**src/rtl/pulse_sched_pkg.sv**
```systemverilog
// pulse_sched_pkg: state encoding and default field widths shared by the pulse scheduler.
package pulse_sched_pkg;
  typedef enum logic [1:0] {
    IDLE = 2'd0,
    HIGH = 2'd1,
    LOW  = 2'd2
  } state_t;
  localparam int CW_DEF = 8;
  localparam int NW_DEF = 4;
endpackage

```
**src/rtl/pulse_sched_rr_arb2.sv**
```systemverilog
// rr_arb2: two-way round-robin arbiter; pointer names the favoured requester and moves past each winner.
module rr_arb2 (
  input  logic clock,
  input  logic reset,
  input  logic req0,
  input  logic req1,
  input  logic advance,
  output logic gnt0,
  output logic gnt1,
  output logic pointer
);
  logic ptr_q, ptr_d;
  always_comb begin
    gnt0 = req0 & (~req1 | ~ptr_q);
    gnt1 = req1 & (~req0 | ptr_q);
    ptr_d = advance ? gnt0 : ptr_q;
  end
  always_ff @(posedge clock) begin
    if (!reset) ptr_q <= 1'b0;
    else ptr_q <= ptr_d;
  end
  assign pointer = ptr_q;
endmodule

```
**src/rtl/pulse_sched.sv**
```systemverilog
// pulse_sched: shares one pulse line between two requesters, sequencing n pulses of hi high / lo low cycles.
module pulse_sched
  import pulse_sched_pkg::*;
#(
  parameter int CW = CW_DEF,
  parameter int NW = NW_DEF
) (
  input  logic          clock,
  input  logic          reset,
  input  logic          req0,
  input  logic [CW-1:0] hi0,
  input  logic [CW-1:0] lo0,
  input  logic [NW-1:0] n0,
  input  logic          req1,
  input  logic [CW-1:0] hi1,
  input  logic [CW-1:0] lo1,
  input  logic [NW-1:0] n1,
  output logic          ack0,
  output logic          ack1,
  output logic          done0,
  output logic          done1,
  output logic          busy,
  output logic          owner,
  output logic          signal
);
  state_t state_q, state_d;
  logic [CW-1:0] cnt_q, cnt_d, hi_q, hi_d, lo_q, lo_d, hi_sel, lo_sel;
  logic [NW-1:0] pulses_q, pulses_d, n_sel;
  logic sig_q, sig_d, busy_q, busy_d, owner_q, owner_d;
  logic ack0_q, ack0_d, ack1_q, ack1_d, done0_q, done0_d, done1_q, done1_d;
  logic advance, gnt0, gnt1, win, pointer;
  assign advance = (state_q == IDLE) & (req0 | req1);
  rr_arb2 u_arb (
    .clock  (clock),
    .reset  (reset),
    .req0   (req0),
    .req1   (req1),
    .advance(advance),
    .gnt0   (gnt0),
    .gnt1   (gnt1),
    .pointer(pointer)
  );
  assign win    = gnt1;
  assign hi_sel = win ? hi1 : hi0;
  assign lo_sel = win ? lo1 : lo0;
  assign n_sel  = win ? n1 : n0;
  always_comb begin
    state_d  = state_q;
    cnt_d    = cnt_q;
    pulses_d = pulses_q;
    hi_d     = hi_q;
    lo_d     = lo_q;
    owner_d  = owner_q;
    sig_d    = sig_q;
    busy_d   = busy_q;
    ack0_d   = 1'b0;
    ack1_d   = 1'b0;
    done0_d  = 1'b0;
    done1_d  = 1'b0;
    case (state_q)
      IDLE: begin
        if (advance) begin
          owner_d = win;
          ack0_d  = ~win;
          ack1_d  = win;
          // Zero-length phases behave as one cycle so every pulse is visible.
          hi_d = (hi_sel == '0) ? CW'(1) : hi_sel;
          lo_d = (lo_sel == '0) ? CW'(1) : lo_sel;
          if (n_sel == '0) begin
            done0_d = ~win;
            done1_d = win;
          end else begin
            state_d  = HIGH;
            sig_d    = 1'b1;
            busy_d   = 1'b1;
            cnt_d    = hi_d - CW'(1);
            pulses_d = n_sel;
          end
        end
      end
      HIGH: begin
        if (cnt_q == '0) begin
          state_d = LOW;
          sig_d   = 1'b0;
          cnt_d   = lo_q - CW'(1);
        end else begin
          cnt_d = cnt_q - CW'(1);
        end
      end
      LOW: begin
        if (cnt_q != '0) begin
          cnt_d = cnt_q - CW'(1);
        end else if (pulses_q == NW'(1)) begin
          state_d = IDLE;
          busy_d  = 1'b0;
          done0_d = ~owner_q;
          done1_d = owner_q;
        end else begin
          state_d  = HIGH;
          sig_d    = 1'b1;
          cnt_d    = hi_q - CW'(1);
          pulses_d = pulses_q - NW'(1);
        end
      end
      default: begin
        state_d = IDLE;
        sig_d   = 1'b0;
        busy_d  = 1'b0;
      end
    endcase
  end
  always_ff @(posedge clock) begin
    if (!reset) begin
      state_q  <= IDLE;
      cnt_q    <= '0;
      pulses_q <= '0;
      hi_q     <= '0;
      lo_q     <= '0;
      owner_q  <= 1'b0;
      sig_q    <= 1'b0;
      busy_q   <= 1'b0;
      ack0_q   <= 1'b0;
      ack1_q   <= 1'b0;
      done0_q  <= 1'b0;
      done1_q  <= 1'b0;
    end else begin
      state_q  <= state_d;
      cnt_q    <= cnt_d;
      pulses_q <= pulses_d;
      hi_q     <= hi_d;
      lo_q     <= lo_d;
      owner_q  <= owner_d;
      sig_q    <= sig_d;
      busy_q   <= busy_d;
      ack0_q   <= ack0_d;
      ack1_q   <= ack1_d;
      done0_q  <= done0_d;
      done1_q  <= done1_d;
    end
  end
  assign ack0   = ack0_q;
  assign ack1   = ack1_q;
  assign done0  = done0_q;
  assign done1  = done1_q;
  assign busy   = busy_q;
  assign owner  = owner_q;
  assign signal = sig_q;
endmodule

```
**config.mk**
```make
export PLATFORM = asap7
export DESIGN_NAME = pulse_sched
export DESIGN_NICKNAME = d
export VERILOG_FILES = /design/src/rtl/pulse_sched_pkg.sv /design/src/rtl/pulse_sched_rr_arb2.sv /design/src/rtl/pulse_sched.sv
export SDC_FILE = /design/constraint.sdc
export NUM_CORES = 1
export LEC_CHECK = 0
export BUFFER_PORTS_ARGS = -buffer_cell BUFx4_ASAP7_75t_R
export CAP_MARGIN = 40
export CELL_PAD_IN_SITES_DETAIL_PLACEMENT = 0
export CELL_PAD_IN_SITES_GLOBAL_PLACEMENT = 1
export CORE_MARGIN = 1
export CORE_UTILIZATION = 32
export CORNER = BC
export DETAILED_ROUTE_END_ITERATION = 10
export PLACE_DENSITY = 0.71
export SLEW_MARGIN = 25
export SYNTH_ARGS = -nofsm -noshare
export SYNTH_HDL_FRONTEND = slang
export SYNTH_SLANG_ARGS = --single-unit
```
**constraint.sdc**
```tcl
# times in ps, capacitances in fF
create_clock -name clock -period 220 [get_ports clock]
set_input_delay 22 -clock clock [delete_from_list [all_inputs] [get_ports clock]]
set_output_delay 22 -clock clock [all_outputs]
set_load 0.5 [all_outputs]
```
==> metrics, run 1 <==
Final Core Density=42.4%; FF-to-FF setup slack=-2 ps; maxcap violations=0; Leak=36.1 nW; Synth Register Bits=38; FF/Latch Area=between 10 and 15 um^2; adder-cell share of the synthesized area=0%; final number of hold-violating endpoints=0; Tcrit/Tclk final=101%; XOR/XNOR Fraction of Synth Area=between 4 and 5%; final wirelength=1000 um; DR DRC count=0; number of buffers added on ports=50; Crit. End Element=flip-flop; global-route wire length before repair=between 1500 and 2000 um; YS warnings=1; area grow syn2layout=27.9%; f_max=4.51 GHz; num ports=slightly above 50; initial core utilization=roughly 33%; largest family of logic cells by synthesized area=compound AO/OA/AOI/OAI gates; DR vias=3,514; launching element of the worst setup path=u_arb.pointer; total gr overflow=0; Global Route Usage Sum=approximately 7%; Setup-failing EPs final=3; Bufs on Longest Clock Path=2; status=finished with violations; Die Area=180 um^2; Reg-to-Reg Start=u_arb.pointer; Critical path destination=cnt_q[3]; layout net count=between 400 and 500; CP max FO=5; startpoint types=flip-flop; GR Util M2=between 10% and 20%; power per standard cell area=around 24,000 nW/um^2; cells on worst reg2reg path=8; Setup CP Type=reg -> reg; max incr delay on CP=between 50 and 60 ps; Req. time, crit path=about 260 ps; core area=roughly 130 um^2; Yosys cell types=32; complex-gate fraction of the synthesized area=31.1%; worst min path class=in -> reg; DP Wirelength=798 um; largest net degree at the start of global routing=35; CP cell instances=AND2x4 -> BUFx3 -> OR4x2 -> OA21x2 -> OA211x2 -> XOR2x2 -> AO21x1 -> OA211x2; Die Span Y=between 10 and 15 um; Final ANT Viol Nets=0; global-route M4 utilization=around 2.2%; mapped cell area=~42 um^2; fill count=662; DRT iter0 DRCs=roughly 110; minimum clock period=approximately 220 ps; H-Tree Depth=2; Critical-path top delay cell=DFFHQNx2; number of global-route vias before repair=roughly 3,300; headroom to the max-slew limit=around four fifths; routing usage on M3=12.7%; Clk Latency, worst-skew pair=43 ps; simple-gate share of the synthesized area=30.3%; row cnt=slightly above 40; CTS tree=done; Hold Buf Count CTS=0; Worst path most repeated cell=OA211x2; clk sink count=38; Wirelength per Cell=about 1.9 um; clk root buf=BUFx4; CTS Buf Count=5; Syn Inst Count=350; Final Power=1.25 mW; RSZ-0062 raised after global routing=true; multi-input combinational cell area=about 28 um^2; RR Endpoint=cnt_q[3]; post-DR vias/cell=~6.8; Die W=approximately 13 um; busiest grt layer=M2; IR drop worst, VDD=4.78 mV; Critical Path AT=257 ps; final RePlAce weighted congestion=between 0.5 and 0.6; layout cell share with drive strength beyond 1=between 40% and 50%; mean post-synth cell area=between 0.1 and 0.15 um^2; setup ws final=-1.56 ps; skew final=roughly 2.8 ps; Worst Tran Pin Value=67.4 ps; Syn Nets=a little under 400; post-synthesis sequential area ratio=26.6%; Final Max Tran Viols=0; TritonRoute pass-1 iters=4; CTS clk-pin slew, worst paths=approximately 19 ps; diode count=0; failing checks=setup timing
Yosys cell counts:
master / n / area [um^2]
NAND3x1: 1 / 0.160
AND4x1: 8 / 0.816
AND3x1: 33 / 2.89
OR2x2: 9 / 0.787
NOR2x1: 14 / 1.22
AOI22x1: 1 / 0.146
AOI211x1: 2 / 0.350
OR4x2: 3 / 0.350
OR3x1: 15 / 1.31
OAI21x1: 5 / 0.583
AND5x2: 1 / 0.292
DFFHQNx1: 38 / 11.1
OR2x4: 1 / 0.117
XNOR2x2: 10 / 1.60
AO22x1: 4 / 0.525
AO21x1: 37 / 3.24
AOI21x1: 13 / 1.52
INVx5: 1 / 0.102
BUFx2: 19 / 1.39
XOR2x2: 2 / 0.321
OA31x2: 1 / 0.219
NOR3x1: 2 / 0.321
OA21x2: 18 / 1.84
NAND2x1: 23 / 2.01
OR5x1: 3 / 0.350
OR4x1: 4 / 0.408
OA211x2: 30 / 3.50
AO32x1: 4 / 0.467
BUFx6f: 4 / 0.583
AO221x1: 4 / 0.583
INVx1: 22 / 0.962
AND2x2: 18 / 1.57
worst min path at each step:
stage | from | end | slack [ps] | cells past startpoint
after floorplan | reset | busy | 32 | 2
after global placement | busy | busy | 46 | 2
after detailed placement | busy | busy | 46 | 2
after CTS | reset | ack1 | 12 | 2
after global routing | reset | ack0 | 12 | 2
final | lo0[4] | lo_q[0] | 14 | 4
report_power, final:
| part | internal [mW] | switching [mW] | total, mW | leakage (nW) |
|---|---|---|---|---|
| sequential | 0.335 | 0.0372 | 0.372 | 6.19 |
| clock | 0.156 | 0.0963 | 0.253 | 1.15 |
| combinational | 0.351 | 0.280 | 0.630 | 28.8 |
| total | 0.842 | 0.413 | 1.25 | 36.1 |
worst max-delay path: cells and delay by family, from the launching register on:
kind                      cells  cell delay, ps
and+or+nand+nor               2              50
xor gates and xnor gates      1              24
AOI/OAI and AO/OA             4              70
DFF                           1              52
buffers and inverters         1              16
registers in the layout, indices dropped and copies added (netlist names), 2 cells and up:
register and count:
pulses_q 4, lo_q 8, cnt_q 8, state_q 2, hi_q 8
kinds of logic (layout without fill, tap and decap cells):
kind of cell | Yosys count | in the layout
and+or+nand+nor | 135 | 135
AOI/OAI and AO/OA | 119 | 119
buffers and inverters | 46 | 130
DFF | 38 | 38
xor gates and xnor gates | 12 | 12
cell type report:
type | count | share of cell area [%]
well taps | 82 | 4.49
flip-flops and latches | 38 | 20.9
clock buffers | 8 | 2.44
repair buffers | 99 | 18.1
multi-input cells | 266 | 52.1
inverters | 23 | 2.00
metal layers:
layer / vias up / routed length, um
M1: 1435 / -
M2: 1862 / 417
M3: 184 / 452
M4: 33 / 85
M5: 0 / 45
M6: 0 / 0
M7: - / 0
placed cells by master, fill, tap and decap left out, types with 5 or more instances in the layout:
master    instances
AND3x1           33
NAND2x1          22
NOR2x1           14
AND2x2           16
XNOR2x2          10
OR3x1            14
AO21x1           37
DFFHQNx1         36
BUFx4            55
OA211x2          30
OA21x2           18
BUFx3            45
OAI21x1           5
AOI21x1          13
INVx1            22
AND4x1            6
OR2x2             9
stage by stage:
stage	area (um^2)	setup WS (ps)	setup TNS, ps	cells	hold slack, ps
floorplan	41.8	-10.3	-29.8	350	32.0
global placement	51.6	-5.33	-17.7	506	46.1
detailed placement	51.6	-7.57	-33.5	506	46.3
CTS	53.0	1.01	0	514	12.5
global route	53.2	-5.05	-21.1	516	11.9
finish	53.2	-1.56	-2.33	516	14.5
what timing repair did:
item / 4_1_cts / 5_1_grt
pin swaps: 0 / 8
endpoints found under the setup margin: 5 / 9
gates resized for setup: 2 / 2
setup buffers: 0 / 2
Power figures use the tool's default switching activity.
==> inputs of run 2 (changes only) <==
- PLACE_DENSITY: 0.71 -> 0.74
- SKIP_CTS_REPAIR_TIMING: default -> 1
==> run 2 against run 1 <==
Worst setup slack got worse by 0.12 ps. Via count decreased by 0.37%. Critical endpoint unchanged. First-iteration DRC count decreased by 21%. Global-route usage down 0.17 points. Largest power group unchanged. Cell area down 1.7%. Combinational power is essentially flat. Hold slack lost 2.6 ps. Total power is 7.8% lower. Critical path depth is 1 lower. Register-to-register slack barely moved. The run still ends with setup timing unresolved. Clock power down 38%. Maximum frequency barely moved.
==> metrics, run 2 (synthesis gave the netlist of run 1 again) <==
Bufs on Longest Clock Path=2; CTS Buf Count=5; number of buffers added on ports=50; minimum clock period=between 200 and 250 ps; Final Power=1.16 mW; switching part of the total=about a third; DP Wirelength=about 800 um; initial core utilization=approximately 33%; Clock Power Share=between 10% and 20%; clk root buf=BUFx4; M3 WL=463 um; status=finished with violations; largest net degree at the start of global routing=35; Die Span Y=roughly 13 um; H-Tree Depth=2; Worst Tran Pin Value=approximately 60 ps; num ports=51; maxcap violations=0; startpoint types=flip-flop; Leak=between 30 and 40 nW; final RePlAce weighted congestion=roughly 0.57; number of global-route vias before repair=about 3,200; DRT iter0 DRCs=85; IR drop worst, VDD=~4.6 mV; most common cell after layout, fill and taps aside=BUFx4; headroom to the max-slew limit=a little over 80%; M4 wire len=~82 um; placed cell count=503; DR DRC count=0; fill count=just over 600; CTS tree=done; Global Route Usage Sum=6.70%; Die W=about 13 um; Final Max Tran Viols=0; Critical Path AT=~260 ps; Setup Slack @ Placement=-9.52 ps; setup ws final=-1.68 ps; Sequential Power Share=32.1%; multi-input combinational cell area=~28 um^2; CTS clk-pin slew, worst paths=between 15 and 20 ps; core area=126 um^2; most frequent cells in the layout=BUFx4, BUFx3, AO21x1; global-route wire length before repair=about 1500 um; Req. time, crit path=255 ps; total gr overflow=0; layout cell share with drive strength beyond 1=between 40 and 50%; f_max=about 4.5 GHz; P_int=approximately 0.75 mW; Setup CP Type=reg -> reg; row cnt=just over 40; Final Core Density=approximately two fifths; Tcrit/Tclk final=101%; post-DR vias/cell=approximately 7; power per standard cell area=22,100 nW/um^2; Fin Hold WS=between 10 and 15 ps; final number of hold-violating endpoints=0; Net Switching=between 0.4 and 0.5 mW; diode count=0; TritonRoute pass-1 iters=4; DR vias=3,501; layout net count=about 470; clk sink count=38; Hold Crit Depth=2; Die Area=approximately 180 um^2; Wirelength per Cell=~1.9 um; Final ANT Viol Nets=0; Clk Latency, worst-skew pair=approximately 42 ps; area grow syn2layout=25.8%; failing checks=setup timing; FF/Latch Area=roughly 11 um^2; cells on worst reg2reg path=7; Crit. End Element=flip-flop; Post-Layout Cell Count=between 500 and 600; worst min path class=in -> reg; Setup-failing EPs final=4; DRT M2 WL=approximately 400 um; final wirelength=986 um; top flop regs=cnt_q: 8 flops, hi_q: 8 flops, lo_q: 8 flops; RSZ-0062 raised after global routing=true; CP max FO=7; combinational share of power=54.3%; skew final=around 2.6 ps
==> run 2: cell type report <==
class                      count  area share (%)
clock inverter                 1           0.139
inverter                      23            2.03
multi-input combinational    267            53.2
timing repair buffer          95            17.6
sequential                    38            21.2
tap                           82            4.57
clock buffer                   6            1.20
==> run 2: power groups by stage <==
stage	Clock (mW)	Sequential [mW]	Combinational [mW]
floorplan	0	0.394	0.456
global placement	0	0.380	0.622
detailed placement	0	0.381	0.622
CTS	0.158	0.371	0.624
global route	0.165	0.374	0.655
finish	0.157	0.372	0.629
==> run 2: worst max-delay path, cell delays in order (launching register included) <==
cell	delay, ps
DFFHQNx2	52
AND2x4	19
OR5x1	28
AO221x2	32
OA211x2	27
XOR2x2	24
AO21x1	13
OA211x2	18
==> run 2: per-layer routing <==
layer	share of wire [%]	track usage, %
M4	8.3	1.89
M3	47	13.0
M6	0	0
M2	41	16.0
M5	3.4	1.70
M7	0	0
==> run 2: stage by stage <==
step,instance area (um^2),TNS (ps)
2_1_floorplan,41.8,-29.8
3_3_place_gp,51.3,-16.5
3_5_place_dp,51.3,-38.5
5_1_grt,52.3,-24.2
6_report,52.3,-3.03
4_1_cts,52.0,-15.9
==> run 2: worst paths after layout <==
| check | from | end | slack [ps] |
|---|---|---|---|
| max | u_arb.pointer | cnt_q[3] | -2 |
| min reg2reg | busy | busy | 46 |
| max reg2reg | u_arb.pointer | cnt_q[3] | -2 |
| min | reset | ack0 | 12 |
==> inputs of run 3 (changes only) <==
- ABC_AREA: default -> 1
==> run 3 against run 2 <==
The run now ends clean. Cell area is 16% higher. Total power is 80% higher. First-iteration DRC count shrank 16%. Sequential cell count is the same. Register-to-register slack better by 5 ps. Critical endpoint is now signal. Largest power group unchanged.
==> metrics, run 3 <==
status=finished clean; layout net count=559; Bufs on Longest Clock Path=2; DR DRC count=0; post-DR vias/cell=~6.0; Req. time, crit path=251 ps; DP Wirelength=around 850 um; mapped cell area=47.6 um^2; startpoint types=flip-flop; Reg-to-Reg Start=u_arb.pointer; Setup CP Type=reg -> reg; top flop regs=cnt_q: 8 flops, hi_q: 8 flops, lo_q: 8 flops; row cnt=between 40 and 50; Setup-failing EPs final=0; setup ws final=3.09 ps; layout cell share with drive strength beyond 1=36.0%; skew final=~3.1 ps; most common cell after layout, fill and taps aside=INVx1; Yosys cell types=32; f_max=~4.6 GHz; design area=approximately 60 um^2; Clk Latency, worst-skew pair=43 ps; H-Tree Depth=2; TritonRoute pass-1 iters=3; RSZ-0062 raised after global routing=true; Global Route Usage Sum=roughly 6.4%; DRT iter0 DRCs=between 70 and 80; diode count=0; Yosys top cell area share=23.3%; top cell type by total area after synthesis=DFFHQNx1; number of buffers added on ports=50; Synth Register Bits=38; top post-synthesis cells by count=INVx1, NAND2x1, OAI21x1; Critical Path AT=between 200 and 250 ps; Leak=37.9 nW; number of global-route vias before repair=around 3,600; dominant synthesized flop cell=DFFHQNx1; Area contributors post-synth=DFFHQNx1, OAI21x1, AOI21x1, NAND2x1, NOR2x1; Wirelength per Cell=about 1.7 um; CTS Buf Count=5; Syn Inst Count=~420; Syn Nets=~460; Hold Crit Depth=4; YS warnings=1; Final ANT Viol Nets=0; Post-Place Cell Area=approximately 58 um^2; DR vias=approximately 3,600; global-route wire length before repair=approximately 1600 um; HP Start=lo0[6]; largest net degree at the start of global routing=26; final number of hold-violating endpoints=0; launching element of the worst setup path=u_arb.pointer; mean post-synth cell area=0.114 um^2; final RePlAce weighted congestion=approximately 0.58; worst min path class=in -> reg; clk root buf=BUFx4; minimum clock period=roughly 220 ps; Final Power=about 2.1 mW; most frequent cells in the layout=INVx1, BUFx4, NAND2x1, OAI21x1, BUFx3; clk sink count=38; initial core utilization=33.0%; final wirelength=just over 1000 um; RR Endpoint=signal; Crit. End Element=flip-flop; Worst Tran Pin Value=between 90 and 100 ps; CP max FO=5; power per standard cell area=approximately 35,000 nW/um^2; fill count=745; CTS clk-pin slew, worst paths=about 19 ps; count leader, synth=INVx1; headroom to the max-slew limit=a little under three quarters; Setup Slack @ Placement=roughly 0.5 ps; total gr overflow=0; Final Max Tran Viols=0; area grow syn2layout=27.1%; Die Area=slightly above 200 um^2; Post-Layout Cell Count=604; Tcrit/Tclk final=approximately 99%; Die W=~14 um; cells on worst reg2reg path=11; asr flop ratio synth=0%; core area=~140 um^2; FF-to-FF setup slack=3 ps; Die Span Y=14.2 um; num ports=a little over 50; IR drop worst, VDD=around 6.4 mV; CTS tree=done; maxcap violations=0; Critical path destination=signal; placed cell count=just under 600; post-synthesis sequential area ratio=23.3%
run 3: cell count changes after synthesis, sizes merged, moves of 9 or more:
cell,delta
AOI21,+24
OA21,-10
OA211,-18
AND3,-21
NOR2,+30
OAI21,+42
AO21,-9
OR3,-15
INV,+40
NAND2,+31
NAND3,+13
run 3: cell type report:
cell class	count	area (um^2)	share of cell area [%]
well taps	88	2.57	4.25
flip-flops and latches	38	11.1	18.4
repair buffers	105	10.3	17.1
inverters	63	2.84	4.70
clock buffers	8	1.05	1.74
multi-input cells	302	32.6	53.9
run 3: worst min path at each step:
stage | slack (ps) | endpoint
2_1_floorplan | 28 | lo_q[4]
3_3_place_gp | 45 | signal
3_5_place_dp | 44 | signal
4_1_cts | -0.8 | lo_q[4]
5_1_grt | 7 | lo_q[4]
6_report | 8 | lo_q[6]
run 3: kinds of logic after synthesis:
logic type	share of synthesized area (%)
AO/OA/AOI/OAI	32.9
XOR/XNOR	3.37
buffers and inverters	8.76
flip-flops	23.3
AND/OR/NAND/NOR	31.6
run 3: where the power goes:
part / leakage (nW) / internal (mW) / total [mW] / switching, mW
combinational: 30.9 / 0.614 / 1.34 / 0.723
clock: 0.881 / 0.121 / 0.212 / 0.0911
sequential: 6.14 / 0.429 / 0.537 / 0.107
run 3: per-stage QoR:
step                      hold slack, ps  utilization (%)  setup TNS [ps]
after floorplan                     27.7                -           -57.6
after global placement              44.6             40.0               0
after detailed placement            44.3             40.0               0
after CTS                         -0.843             40.8               0
after global routing                6.77             41.9           -46.2
final                               8.04             41.9               0
run 3: worst max-delay path: stages, from the launching register on:
cell	delay (ps)
DFFHQNx1	45
NAND2x2	18
NAND2x2	12
OR2x2	20
AOI21x1	10
NAND2x1	10
OAI21x1	25
NOR2x2	21
BUFx6f	18
INVx2	5
OAI21x1	7
AOI21x1	9
run 3: metal layers:
layer	wire length [um]	global-route usage, %	up-vias
M1	-	-	1567
M2	417	14.3	1938
M3	499	12.9	116
M4	62	1.82	25
M5	35	1.80	0
M6	0	0	0
M7	0	0	-
